==> config.mk <==
export PLATFORM = ihp-sg13g2
export DESIGN_NAME = spi_adc_sampler_flat
export DESIGN_NICKNAME = d
export VERILOG_FILES = /design/src/rtl/spi_adc_sampler_if.sv /design/src/rtl/spi_adc_sampler.sv /design/src/flat_wrapper.sv
export SDC_FILE = /design/constraint.sdc
export NUM_CORES = 1
export LEC_CHECK = 0
export BUFFER_PORTS_ARGS = -buffer_cell sg13g2_buf_2
export CORE_MARGIN = 18
export CORE_UTILIZATION = 45
export CTS_BUF_LIST = sg13g2_buf_16
export DETAILED_ROUTE_END_ITERATION = 8
export PLACE_DENSITY = 0.67
export SLEW_MARGIN = 20
export SYNTH_ARGS = -nofsm -noshare
export SYNTH_HDL_FRONTEND = slang
export SYNTH_SLANG_ARGS = --single-unit
==> constraint.sdc <==
create_clock -name clock_i -period 3.2 [get_ports clock_i]
set_clock_uncertainty 0.05 [all_clocks]
set_input_delay 0 -clock clock_i [delete_from_list [all_inputs] [get_ports clock_i]]
set_output_delay 0 -clock clock_i [all_outputs]
set_load 0.02 [all_outputs]
==> src/rtl/spi_adc_sampler_if.sv <==
// -----------------------------------------------------------------------------
// spi_adc_sampler_if
// Bundles the sampler's request, ADC serial and sample-result signals.
// Signal names keep the sampler-relative _i/_o suffixes so they line up with
// the sampler's datasheet-style port list.
//
// Modports:
//   slave  : used by spi_adc_sampler (receives tick/enable/miso/clear,
//            drives chip select, serial clock, sample and status)
//   master : used by whatever surrounds the sampler (timer, ADC, datapath)
//
// Signals:
//   enable_i         block enable; low aborts any transfer
//   tick_i           one-cycle sample request from the sampling timer
//   miso_i           ADC serial data
//   clear_overrun_i  synchronous clear for overrun_o
//   cs_n_o           ADC chip select, active low
//   sclk_o           ADC serial clock, idles low
//   sample_o         last completed sample (WORD_LENGTH bits)
//   sample_valid_o   one-cycle pulse, sample_o updated
//   busy_o           high whenever a transfer is in progress
//   overrun_o        sticky tick-while-busy flag
// -----------------------------------------------------------------------------
interface spi_adc_sampler_if #(
   parameter int WORD_LENGTH = 16
);
   logic                   enable_i;
   logic                   tick_i;
   logic                   miso_i;
   logic                   clear_overrun_i;
   logic                   cs_n_o;
   logic                   sclk_o;
   logic [WORD_LENGTH-1:0] sample_o;
   logic                   sample_valid_o;
   logic                   busy_o;
   logic                   overrun_o;

   modport slave (
      input  enable_i, tick_i, miso_i, clear_overrun_i,
      output cs_n_o, sclk_o, sample_o, sample_valid_o, busy_o, overrun_o
   );

   modport master (
      output enable_i, tick_i, miso_i, clear_overrun_i,
      input  cs_n_o, sclk_o, sample_o, sample_valid_o, busy_o, overrun_o
   );
endinterface

==> src/rtl/spi_adc_sampler.sv <==
// -----------------------------------------------------------------------------
// spi_adc_sampler
// On each sampling tick, performs one SPI read of a serial ADC: drops chip
// select, waits CS_SETUP_CYCLES, clocks in WORD_LENGTH bits MSB-first (miso
// sampled on the rising sclk edge) and then presents the word on sample_o with
// a one-cycle sample_valid_o pulse. Ticks arriving while a transfer is in
// progress are dropped.
//
// Optional feature macro: OVERRUN_DETECT_EN
//   defined   : overrun_o is a sticky flag set by a tick seen while busy,
//               cleared by clear_overrun_i (a simultaneous set wins)
//   undefined : overrun_o is tied low and clear_overrun_i is ignored
//
// Ports:
//   clock_i    system clock, all logic on the rising edge
//   reset_n_i  asynchronous active-low reset
//   bus        spi_adc_sampler_if.slave (see interface header for signals)
// -----------------------------------------------------------------------------
module spi_adc_sampler #(
   parameter int WORD_LENGTH     = 16,
   parameter int SCLK_DIVIDE     = 2,
   parameter int CS_SETUP_CYCLES = 2
) (
   input  logic                    clock_i,
   input  logic                    reset_n_i,
   spi_adc_sampler_if.slave        bus
);

   localparam int DIV_W   = (SCLK_DIVIDE > 1)     ? $clog2(SCLK_DIVIDE)     : 1;
   localparam int BIT_W   = (WORD_LENGTH > 1)     ? $clog2(WORD_LENGTH)     : 1;
   localparam int SETUP_W = (CS_SETUP_CYCLES > 1) ? $clog2(CS_SETUP_CYCLES) : 1;

   localparam logic [DIV_W-1:0]   DIV_LAST   = DIV_W'(SCLK_DIVIDE - 1);
   localparam logic [BIT_W-1:0]   BIT_LAST   = BIT_W'(WORD_LENGTH - 1);
   localparam logic [SETUP_W-1:0] SETUP_LAST = SETUP_W'(CS_SETUP_CYCLES - 1);

   localparam logic [1:0] IDLE  = 2'd0;
   localparam logic [1:0] SETUP = 2'd1;
   localparam logic [1:0] SHIFT = 2'd2;
   localparam logic [1:0] DONE  = 2'd3;

   logic [1:0]             state_reg;
   logic [SETUP_W-1:0]     setup_cnt_reg;
   logic [DIV_W-1:0]       div_cnt_reg;
   logic [BIT_W-1:0]       bit_cnt_reg;
   logic [WORD_LENGTH-1:0] shift_reg;
   logic [WORD_LENGTH-1:0] sample_reg;
   logic                   valid_reg;
   logic                   cs_n_reg;
   logic                   sclk_reg;

   // Chip select and sclk are registered so the ADC sees glitch-free lines.
   // The sample register is loaded on the edge that enters DONE, so the data
   // is already in place during the single cycle that valid is high.
   always_ff @(posedge clock_i or negedge reset_n_i) begin
      if (!reset_n_i) begin
         state_reg     <= IDLE;
         setup_cnt_reg <= '0;
         div_cnt_reg   <= '0;
         bit_cnt_reg   <= '0;
         shift_reg     <= '0;
         sample_reg    <= '0;
         valid_reg     <= 1'b0;
         cs_n_reg      <= 1'b1;
         sclk_reg      <= 1'b0;
      end else begin
         valid_reg <= 1'b0;
         if ((state_reg != IDLE) && !bus.enable_i) begin
            // Abort: back to idle with the ADC lines released, no valid pulse.
            state_reg     <= IDLE;
            setup_cnt_reg <= '0;
            div_cnt_reg   <= '0;
            bit_cnt_reg   <= '0;
            cs_n_reg      <= 1'b1;
            sclk_reg      <= 1'b0;
         end else begin
            case (state_reg)
               IDLE: begin
                  if (bus.tick_i && bus.enable_i) begin
                     state_reg     <= SETUP;
                     cs_n_reg      <= 1'b0;
                     setup_cnt_reg <= '0;
                  end
               end
               SETUP: begin
                  if (setup_cnt_reg == SETUP_LAST) begin
                     state_reg     <= SHIFT;
                     setup_cnt_reg <= '0;
                     div_cnt_reg   <= '0;
                     bit_cnt_reg   <= '0;
                  end else begin
                     setup_cnt_reg <= setup_cnt_reg + SETUP_W'(1);
                  end
               end
               SHIFT: begin
                  if (div_cnt_reg == DIV_LAST) begin
                     div_cnt_reg <= '0;
                     if (!sclk_reg) begin
                        // Rising sclk: capture miso at the same edge.
                        sclk_reg  <= 1'b1;
                        shift_reg <= {shift_reg[WORD_LENGTH-2:0], bus.miso_i};
                     end else begin
                        sclk_reg <= 1'b0;
                        if (bit_cnt_reg == BIT_LAST) begin
                           bit_cnt_reg <= '0;
                           state_reg   <= DONE;
                           cs_n_reg    <= 1'b1;
                           sample_reg  <= shift_reg;
                           valid_reg   <= 1'b1;
                        end else begin
                           bit_cnt_reg <= bit_cnt_reg + BIT_W'(1);
                        end
                     end
                  end else begin
                     div_cnt_reg <= div_cnt_reg + DIV_W'(1);
                  end
               end
               DONE: begin
                  state_reg <= IDLE;
               end
               default: begin
                  state_reg <= IDLE;
                  cs_n_reg  <= 1'b1;
                  sclk_reg  <= 1'b0;
               end
            endcase
         end
      end
   end

   assign bus.cs_n_o         = cs_n_reg;
   assign bus.sclk_o         = sclk_reg;
   assign bus.sample_o       = sample_reg;
   assign bus.sample_valid_o = valid_reg;
   assign bus.busy_o         = (state_reg != IDLE);

`ifdef OVERRUN_DETECT_EN
   logic overrun_reg;

   // Set has priority over clear so a tick dropped in the clearing cycle
   // is never lost.
   always_ff @(posedge clock_i or negedge reset_n_i) begin
      if (!reset_n_i) begin
         overrun_reg <= 1'b0;
      end else if (bus.tick_i && bus.enable_i && (state_reg != IDLE)) begin
         overrun_reg <= 1'b1;
      end else if (bus.clear_overrun_i) begin
         overrun_reg <= 1'b0;
      end
   end

   assign bus.overrun_o = overrun_reg;
`else
   assign bus.overrun_o = 1'b0;
`endif

endmodule
==> src/flat_wrapper.sv <==
// flat-port wrapper written by rule: the top's interface ports become plain ports
module spi_adc_sampler_flat 
#(
   parameter int WORD_LENGTH     = 16,
   parameter int SCLK_DIVIDE     = 2,
   parameter int CS_SETUP_CYCLES = 2
)
  (clock_i, reset_n_i, bus_enable_i, bus_tick_i, bus_miso_i, bus_clear_overrun_i, bus_cs_n_o, bus_sclk_o, bus_sample_o, bus_sample_valid_o, bus_busy_o, bus_overrun_o);
  spi_adc_sampler_if #(.WORD_LENGTH(WORD_LENGTH)) bus_i ();
  input  logic clock_i;
  input  logic reset_n_i;
  input wire logic [$bits(bus_i.enable_i)-1:0] bus_enable_i;
  input wire logic [$bits(bus_i.tick_i)-1:0] bus_tick_i;
  input wire logic [$bits(bus_i.miso_i)-1:0] bus_miso_i;
  input wire logic [$bits(bus_i.clear_overrun_i)-1:0] bus_clear_overrun_i;
  output wire logic [$bits(bus_i.cs_n_o)-1:0] bus_cs_n_o;
  output wire logic [$bits(bus_i.sclk_o)-1:0] bus_sclk_o;
  output wire logic [$bits(bus_i.sample_o)-1:0] bus_sample_o;
  output wire logic [$bits(bus_i.sample_valid_o)-1:0] bus_sample_valid_o;
  output wire logic [$bits(bus_i.busy_o)-1:0] bus_busy_o;
  output wire logic [$bits(bus_i.overrun_o)-1:0] bus_overrun_o;
  assign bus_i.enable_i = bus_enable_i;
  assign bus_i.tick_i = bus_tick_i;
  assign bus_i.miso_i = bus_miso_i;
  assign bus_i.clear_overrun_i = bus_clear_overrun_i;
  assign bus_cs_n_o = bus_i.cs_n_o;
  assign bus_sclk_o = bus_i.sclk_o;
  assign bus_sample_o = bus_i.sample_o;
  assign bus_sample_valid_o = bus_i.sample_valid_o;
  assign bus_busy_o = bus_i.busy_o;
  assign bus_overrun_o = bus_i.overrun_o;
  spi_adc_sampler #(.WORD_LENGTH(WORD_LENGTH), .SCLK_DIVIDE(SCLK_DIVIDE), .CS_SETUP_CYCLES(CS_SETUP_CYCLES)) u_core (.clock_i(clock_i), .reset_n_i(reset_n_i), .bus(bus_i));
endmodule
==> metrics, run 1 <==
number of nets with antenna violations after routing 0; Crit Path Class reg -> reg; total routed wirelength 4640 µm; most utilized layer in the global route result Metal2; fin crit share 0.498; max incr delay on CP 340 ps; crit path time final 1590 ps; worst vdd rail ir drop 1.50 mV; Gate power share 0.049; area inside the core boundary 7110 µm²; Max H-tree Level 3; number of standard cells in the final layout excluding fillers 188; routability cong. 0.469; internal power 0.00120 W; placed cells 171; worst hold-check slack 15.5 ps; RSZ-0062 raised after global routing no; outcome completed; Die Span Y 122 µm; average routed wire per standard cell 24.7 µm; final setup slack of the worst path 1610 ps; Design Area, Final 4030 µm²; Leakage 223 nW; Port-buffer cells 24; critical-path cell list nor2b_2 > nand4_1 > nor2_2 > buf_1 > mux2_1; fraction of synthesized cell area taken by the top area cell type 0.636; CTS sink count 43; worst endpoint data arrival time 1580 ps; NetSw 0.000221 W; wire length of the first global-routing pass 7540 µm; Cell Area, Synth 3310 µm²; Yosys Warn Count 1; # Taps 0; synthesized net count 148; GR Metal2 Demand/Resource 0.120; Max Cap Viol 0; switching part of the total power 0.156; Worst setup SP type register; grt Metal4 use 0; max-fanout violation count 0; total number of vias 1,107; area enclosed by the die boundary 14,800 µm²; Synth top cells by count dfrbpq_1 (43), mux2_1 (33), nor2b_1 (10), o21ai_1 (10), nand2_1 (8); Setup Viol. Count Final 0; fillcell total 360; leading register cell type out of synthesis dfrbpq_1; length of the first detailed-routing pass in iterations 4; worst path required time 3190 ps; number of distinct standard cells referenced by the synthesized netlist 24; cell type with the largest total area after synthesis dfrbpq_1; number of antenna repair diodes 0; sum of overflow across all layers after global routing 0; Clk Latency, worst-skew pair 160 ps; via-per-instance ratio 5.89; slowest library cell on the worst path nand4_1; maximum achievable frequency 628 MHz; total of flip-flops plus latches after synthesis 43; vias in the first global route 1,193; maximum number of pins on one net before global-route repair 9; share of total power in sequential cells 0.542; power per cell area 353 nW/µm²; clk root buf buf_16; largest cells by area after synthesis dfrbpq_1 (64%), mux2_1 (18%), nor2b_1 (2.7%), o21ai_1 (2.7%), nand2_1 (1.8%); GR Util Metal3 0.0721; maximum root-to-sink buffer count 2; post-synthesis to final-layout area growth 21.5%; Hold Path Class in -> reg; total number of nets in the final design 191; CTS tree built; effective utilization at floorplan 0.466; Critical Path End Type register; half-perimeter wire length of the detailed placement result 3440 µm; post-synthesis instance total 142; most frequent cell after synthesis dfrbpq_1; mean instance size in the synthesized netlist 23.3 µm²; final hold violation count 0; number of design-rule violations left by the first detailed-router iteration 71; DRC violation count after routing 0; fraction of final layout cells sized beyond drive strength 1 0.186; worst slew margin relative to its limit 0.867; power share of the clock group 0.408; clk slew on worst S/H paths 20 ps; slew at the pin with the worst max-slew slack 335 ps; Std-Cell Rows 22; placed standard-cell area 3540 µm²; die span in x 122 µm; setup TNS 0 ps; worst slack, placed 1590 ps; antenna violations before repair 0; sequential share of the synthesized area 0.636; Final Max Tran Viols 0; clock buffers created by TritonCTS 9; Total GRT Usage 0.0466; I/O Pins 27; maximum net fanout on the critical path 8
==> worst max-delay path: cells and delay by family, from the launching register on <==
kind                   cells  cell delay (ps)
buffers and inverters      1              240
DFF                        1              220
muxes                      1              210
and+or+nand+nor            3              760
==> layout by cell type (no fill, tap or decap) <==
master	count
dfrbpq_1	43
mux2_1	33
buf_2	24
buf_1	13
o21ai_1	10
nor2b_1	10
buf_16	9
inv_1	8
nand2_1	8
nand3_1	4
nand2b_1	3
nor3_1	3
a21oi_1	3
dlygate4sd3_1	3
nor2_1	2
and3_1	2
and2_1	2
a21o_1	2
nor2b_2	1
nand4_1	1
nor2_2	1
a221oi_1	1
a22oi_1	1
tielo	1
==> logic make-up (layout without fill, tap and decap cells) <==
kind of cell,Yosys count,after routing,share of synthesized area
compound gates,17,17,0.0509
simple gates,37,37,0.100
other cells,1,1,0.00219
flops,43,43,0.636
buf+inv,11,57,0.0301
mux,33,33,0.181
==> final timing paths <==
check                                           to  slack (ps)  cells after the start               startpoint
min in group asynchronous    u_core.bit_cnt_reg[1]         340                      2                reset_n_i
max reg2reg                 u_core.bus.sample_o[9]        1610                      5      u_core.state_reg[1]
max in group asynchronous      u_core.shift_reg[5]        2070                      5                reset_n_i
min reg2reg                u_core.bus.sample_o[12]         260                      1  u_core.bus.sample_o[12]
max                         u_core.bus.sample_o[9]        1610                      5      u_core.state_reg[1]
min                              u_core.bus.sclk_o          20                      3             bus_enable_i
==> cell type report <==
cell class              instances  area, µm²  area share
clock buffers                   9        408       0.101
clock inverters                 5       27.2     0.00676
inverters                       3       16.3     0.00406
multi-input cells              87       1100       0.273
flip-flops and latches         43       2110       0.523
tie cells                       1       7.26     0.00180
repair buffers                 40        361      0.0897
==> routing by layer <==
metal | up-vias | wire [µm]
Metal1 | 615 | -
Metal2 | 482 | 2680
Metal3 | 10 | 1940
Metal4 | 0 | 20
Metal5 | - | 0
==> what timing repair did <==
action / CTS / global route
hold buffers: 3 / 0
setup buffers: 0 / 0
hold endpoints to repair: 4 / 0
resized for setup: 0 / 0
==> stage by stage <==
stage / power (W) / util
4_1_cts: 0.00143 / 0.567
2_1_floorplan: 0.000816 / -
5_1_grt: 0.00146 / 0.567
6_report: 0.00142 / 0.567
3_5_place_dp: 0.000845 / 0.498
3_3_place_gp: 0.000840 / 0.498
==> power by group through the flow <==
stage	registers (W)	clock network, W	logic (W)
after CTS	0.000770	0.000588	0.0000712
final	0.000771	0.000580	0.0000701
after global routing	0.000773	0.000611	0.0000790
after detailed placement	0.000776	0	0.0000687
after floorplan	0.000776	0	0.0000401
after global placement	0.000774	0	0.0000658
(Power assumes the default switching activity.)
==> inputs of run 2 (changes only) <==
--- a/config.mk
+++ b/config.mk
@@ -10,7 +10,7 @@
 export CORE_UTILIZATION = 45
 export CTS_BUF_LIST = sg13g2_buf_16
 export DETAILED_ROUTE_END_ITERATION = 8
-export PLACE_DENSITY = 0.67
+export PLACE_DENSITY = 0.7
 export SLEW_MARGIN = 20
 export SYNTH_ARGS = -nofsm -noshare
 export SYNTH_HDL_FRONTEND = slang
==> constraint.sdc (replaced) <==
create_clock -name clock_i -period 1.4 [get_ports clock_i]
set_clock_uncertainty 0.05 [all_clocks]
set_input_delay 0 -clock clock_i [delete_from_list [all_inputs] [get_ports clock_i]]
set_output_delay 0 -clock clock_i [all_outputs]
set_load 0.02 [all_outputs]
==> run 2 against run 1 <==
Compared with the run above: sequential cell count unchanged; cell count up 3.2%; die area unchanged; total power up 130%; critical path depth unchanged; register-to-register slack worse by 1500 ps; count of clock-buffer cells in the layout unchanged; global-route usage up 0.26 points; via count up 4.9%; critical path type unchanged.
==> metrics, run 2 (synthesized netlist as in run 1, its figures left out) <==
clk slew on worst S/H paths 20 ps; number of antenna repair diodes 0; Worst setup SP type register; final hold violation count 0; cells on worst reg2reg path 5; DRC violation count after routing 0; Max H-tree Level 3; number of design-rule violations left by the first detailed-router iteration 97; wire length of the first global-routing pass 7850 µm; area enclosed by the die boundary 14,800 µm²; Clk Latency, worst-skew pair 160 ps; Port-buffer cells 24; startpoint of the lowest-slack register-to-register path u_core.state_reg[1]; outcome completed; Critical Path End Type register; total number of nets in the final design 197; half-perimeter wire length of the detailed placement result 3680 µm; fin crit share 0.925; power per cell area 795 nW/µm²; worst path required time 1390 ps; area inside the core boundary 7110 µm²; kind of cell adding the most delay to the critical path simple AND/OR/NAND/NOR gates; effective utilization at floorplan 0.466; number of nets with antenna violations after routing 0; Max Cap Viol 0; via-per-instance ratio 5.98; NetSw 0.000511 W; top library cells by usage in the layout, fill and taps aside dfrbpq_1 (43), mux2_1 (33), buf_2 (27); internal power 0.00274 W; Crit Path Class reg -> reg; fraction of final layout cells sized beyond drive strength 1 0.201; clock buffers created by TritonCTS 9; Metal4 wire length 59 µm; slowest library cell on the worst path dfrbpq_1; vias in the first global route 1,233; worst slew margin relative to its limit 0.884; Crit Reg-Reg Endpoint u_core.bus.sample_o[9]; worst vdd rail ir drop 3.01 mV; die span in x 122 µm; antenna violations before repair 0; Gate power share 0.051; clk root buf buf_16; wire length the detailed router placed on Metal2 2810 µm; length of the first detailed-routing pass in iterations 4; Final Max Tran Viols 0; routed wire length on Metal3 2080 µm; CTS sink count 43; maximum achievable frequency 772 MHz; maximum root-to-sink buffer count 2; I/O Pins 27; share of total power in sequential cells 0.542; Die Span Y 122 µm; overall power after layout 0.00325 W; core occupancy in the finished layout 0.576; crit path buf inv count 1; post-synthesis to final-layout area growth 23.5%; Leakage 218 nW; total routed wirelength 4950 µm; maximum net fanout on the critical path 7; Setup Viol. Count Final 0; power share of the clock group 0.407; max-fanout violation count 0; maximum number of pins on one net before global-route repair 9; slack of the worst reg-to-reg path 100 ps; CTS tree built; critical-path cell list nor2b_2 > nand4_1 > nor2_2 > buf_2 > mux2_1; switching part of the total power 0.157; leading cell type in the layout, fill and taps excluded dfrbpq_1; total number of vias 1,161; crit path time final 1300 ps; max incr delay on CP 220 ps; fillcell total 363; setup TNS 0 ps; average routed wire per standard cell 25.5 µm; slew at the pin with the worst max-slew slack 291 ps; routability cong. 0.494; worst endpoint data arrival time 1290 ps; Hold Path Class in -> async; Total GRT Usage 0.0492; Std-Cell Rows 22; post-CTS sizing 0; sum of overflow across all layers after global routing 0; # Taps 0; RSZ-0062 raised after global routing no
[run 2: changes by cell type in the layout (fill, tap and decap cells not counted)]
cell / delta
buf_1: +2
buf_2: +3
buf_8: +1
[run 2: area by class of cell]
cell class | count | area [µm²] | area share
sequential | 43 | 2110 | 0.515
tie | 1 | 7.26 | 0.00177
timing repair buffer | 46 | 426 | 0.104
inverter | 3 | 16.3 | 0.00399
clock buffer | 9 | 408 | 0.0998
multi-input combinational | 87 | 1100 | 0.269
clock inverter | 5 | 27.2 | 0.00665
[run 2: metal layers]
layer	track usage	part of all wire	vias up
Metal1	-	-	626
Metal2	0.135	0.57	525
Metal3	0.0692	0.42	10
Metal4	0.000643	0.012	0
Metal5	0	0	-
[run 2: how the worst max path moves through the flow]
stage,start,endpoint,depth (start not counted)
after CTS,u_core.state_reg[1],u_core.bus.sample_o[9],5
after detailed placement,u_core.state_reg[1],u_core.bus.sample_o[9],5
final,u_core.state_reg[1],u_core.bus.sample_o[9],5
after global routing,u_core.state_reg[1],u_core.bus.sample_o[9],5
after global placement,u_core.state_reg[1],u_core.bus.sample_o[11],5
after floorplan,u_core.state_reg[1],u_core.bus.sample_o[11],6
[run 2: what timing repair did]
action                                  in CTS  in global routing
hold buffers                                 3                  0
setup buffers                                0                  0
hold endpoints to repair                     4                  0
endpoints found under the setup margin       0                  1
[run 2: power groups by stage]
stage          combinational, W  sequential (W)  clock (W)
4_1_cts                0.000166         0.00176    0.00135
6_report               0.000165         0.00176    0.00133
5_1_grt                0.000182         0.00177    0.00139
3_3_place_gp           0.000152         0.00177          0
3_5_place_dp           0.000160         0.00178          0
2_1_floorplan         0.0000918         0.00177          0
[run 2: metrics by stage]
stage          worst slack [ps]  cell area [µm²]  std cells  hold WS [ps]
5_1_grt                    1.20             4090        194          26.8
6_report                    105             4090        194          19.3
3_3_place_gp                139             3610        177           142
2_1_floorplan               232             3310        142          47.0
4_1_cts                     105             4090        194          23.1
3_5_place_dp                102             3610        177           145
==> inputs of run 3 (changes only) <==
--- a/config.mk
+++ b/config.mk
@@ -5,12 +5,13 @@
 export SDC_FILE = /design/constraint.sdc
 export NUM_CORES = 1
 export LEC_CHECK = 0
+export ABC_AREA = 1
 export BUFFER_PORTS_ARGS = -buffer_cell sg13g2_buf_2
 export CORE_MARGIN = 18
 export CORE_UTILIZATION = 45
 export CTS_BUF_LIST = sg13g2_buf_16
 export DETAILED_ROUTE_END_ITERATION = 8
-export PLACE_DENSITY = 0.7
+export PLACE_DENSITY = 0.69
 export SLEW_MARGIN = 20
 export SYNTH_ARGS = -nofsm -noshare
 export SYNTH_HDL_FRONTEND = slang
==> run 3 against run 2 <==
Compared with the run above: via count up 18%; critical path depth rose by 1; hold slack about the same; wire length increased by 2.0%; total power is 8.3% higher; sequential share of layout area is essentially flat; non-clock buffer count is 4 lower; cell count grew 29%; area after synthesis increased by 2.5%; count of clock-buffer cells in the layout stayed put; critical endpoint is now u_core.shift_reg[4]; largest power group unchanged.
==> metrics, run 3 <==
outcome completed; top library cells by usage in the layout, fill and taps aside nand2_1 (59), dfrbpq_1 (43), o21ai_1 (35); mean instance size in the synthesized netlist 16.7 µm²; clk slew on worst S/H paths 20 ps; wire length of the first global-routing pass 8540 µm; multi-input combinational cell area 1030 µm²; routability cong. 0.462; Worst setup SP type register; fillcell total 381; max incr delay on CP 230 ps; sum of overflow across all layers after global routing 0; Final Max Tran Viols 0; area inside the core boundary 7190 µm²; clock buffers created by TritonCTS 9; maximum root-to-sink buffer count 2; total number of nets in the final design 254; core occupancy in the finished layout 0.570; via-per-instance ratio 5.44; routed wire length on Metal3 2160 µm; total of flip-flops plus latches after synthesis 43; critical-path cell list inv_1 > nand2_1 > nand2_1 > nand3b_1 > buf_1 > o21ai_1; effective utilization at floorplan 0.473; leading register cell type out of synthesis dfrbpq_1; most frequent cell after synthesis nand2_1; RSZ-0062 raised after global routing no; I/O Pins 27; total number of vias 1,365; crit path time final 1200 ps; Std-Cell Rows 22; kind of cell adding the most delay to the critical path simple AND/OR/NAND/NOR gates; fin crit share 0.854; fraction of final layout cells sized beyond drive strength 1 0.151; CTS sink count 43; Setup Viol. Count Final 0; number of nets with antenna violations after routing 0; largest cells by area after synthesis dfrbpq_1 (62%), nand2_1 (13%), o21ai_1 (9.3%), inv_1 (4.3%), buf_4 (2.1%); post-synthesis to final-layout area growth 20.5%; maximum number of pins on one net before global-route repair 9; clk root buf buf_16; maximum net fanout on the critical path 8; maximum achievable frequency 837 MHz; worst endpoint data arrival time 1170 ps; slack of the worst reg-to-reg path 200 ps; crit path buf inv count 2; Hold Path Class in -> async; worst path required time 1370 ps; startpoint of the lowest-slack register-to-register path u_core.state_reg[1]; final hold violation count 0; Leakage 219 nW; Crit Path Class reg -> reg; length of the first detailed-routing pass in iterations 4; fraction of synthesized cell area taken by the top area cell type 0.620; # Taps 0; half-perimeter wire length of the detailed placement result 3800 µm; setup TNS 0 ps; Crit Reg-Reg Endpoint u_core.shift_reg[4]; post-synthesis instance total 203; placed cells 236; Max Cap Viol 0; worst slack, placed 224 ps; CTS tree built; max-fanout violation count 0; Port-buffer cells 24; Cell Area, Synth 3400 µm²; worst slew margin relative to its limit 0.913; leading cell type in the layout, fill and taps excluded nand2_1; Die Span Y 123 µm; die span in x 123 µm; final setup slack of the worst path 205 ps; number of standard cells in the final layout excluding fillers 251; slew at the pin with the worst max-slew slack 219 ps; Total GRT Usage 0.0499; area enclosed by the die boundary 15,100 µm²; total routed wirelength 5050 µm; cell type with the largest total area after synthesis dfrbpq_1; sequential share of the synthesized area 0.620; slowest library cell on the worst path dfrbpq_1; Synth top cells by count nand2_1 (59), dfrbpq_1 (43), o21ai_1 (35); sequential cell area 2110 µm²; overall power after layout 0.00352 W; vias in the first global route 1,447; number of design-rule violations left by the first detailed-router iteration 36; synthesized net count 209; number of distinct standard cells referenced by the synthesized netlist 21; wire length the detailed router placed on Metal2 2860 µm; cell repeated most along the worst path nand2_1; power per cell area 861 nW/µm²; Setup Buffers After CTS 0; Yosys Warn Count 1; cells on worst reg2reg path 6; DRC violation count after routing 0; worst vdd rail ir drop 11.3 mV; Clk Latency, worst-skew pair 160 ps; Critical Path End Type register; number of antenna repair diodes 0; Max H-tree Level 3; average routed wire per standard cell 20.1 µm; antenna violations before repair 0; Metal4 wire length 34 µm
## run 3: cell count changes in the layout (fill, tap and decap cells not counted), sizes merged, moves of 2 or more
cell,change
and2,-2
a21oi,+3
a21o,-2
nand2b,-3
buf,-2
xnor2,+2
dlygate4sd3,-2
nor2b,-9
o21ai,+25
mux2,-32
inv,+25
nor2,+7
nand2,+52
## run 3: metrics by stage
stage          hold slack (ps)  instance area (µm²)
2_1_floorplan             47.0                 3400
3_3_place_gp               132                 3640
3_5_place_dp               137                 3640
4_1_cts                   13.5                 4090
5_1_grt                   24.9                 4090
6_report                  19.3                 4090
## run 3: worst max-delay path by stage
stage	depth (start not counted)	from	to
6_report	6	u_core.state_reg[1]	u_core.shift_reg[4]
5_1_grt	6	u_core.state_reg[1]	u_core.shift_reg[6]
4_1_cts	6	u_core.state_reg[1]	u_core.shift_reg[4]
3_5_place_dp	6	u_core.state_reg[1]	u_core.shift_reg[4]
3_3_place_gp	6	u_core.state_reg[1]	u_core.shift_reg[7]
2_1_floorplan	8	u_core.state_reg[1]	u_core.shift_reg[1]
## run 3: logic make-up after synthesis
group,share of synthesized area
buffers and inverters,0.0753
flip-flops,0.620
XOR/XNOR,0.00855
other,0.00214
multiplexers,0.00534
AND/OR/NAND/NOR,0.179
AO/OA/AOI/OAI,0.110
## run 3: worst register-to-register path, stage delays in order, from the launching register on
cell and delay (ps):
dfrbpq_1 230, inv_1 70, nand2_1 80, nand2_1 100, nand3b_1 220, buf_1 200
o21ai_1 120
## run 3: report_power, final
group	internal [W]	switching, W
Sequential	0.00181	0.0000523
Clock	0.000943	0.000380
Combinational	0.000117	0.000219
Total	0.00287	0.000651
## run 3: layer usage
| metal | GRT usage | vias to the layer above | part of all wire |
|---|---|---|---|
| Metal2 | 0.131 | 580 | 0.57 |
| Metal1 | - | 771 | - |
| Metal3 | 0.0755 | 14 | 0.43 |
| Metal5 | 0 | - | 0 |
| Metal4 | 0 | 0 | 0.0067 |
## run 3: layout make-up
| cell class | instances | area share |
|---|---|---|
| clock buffers | 9 | 0.0997 |
| clock inverters | 5 | 0.00665 |
| inverters | 28 | 0.0386 |
| multi-input cells | 123 | 0.251 |
| flip-flops and latches | 43 | 0.515 |
| tie cells | 1 | 0.00177 |
| repair buffers | 42 | 0.0878 |
## run 3: what timing repair did
item / in CTS / in global routing
hold buffers: 1 / 0
endpoints found under the hold margin: 1 / 0
resized for setup: 0 / 0
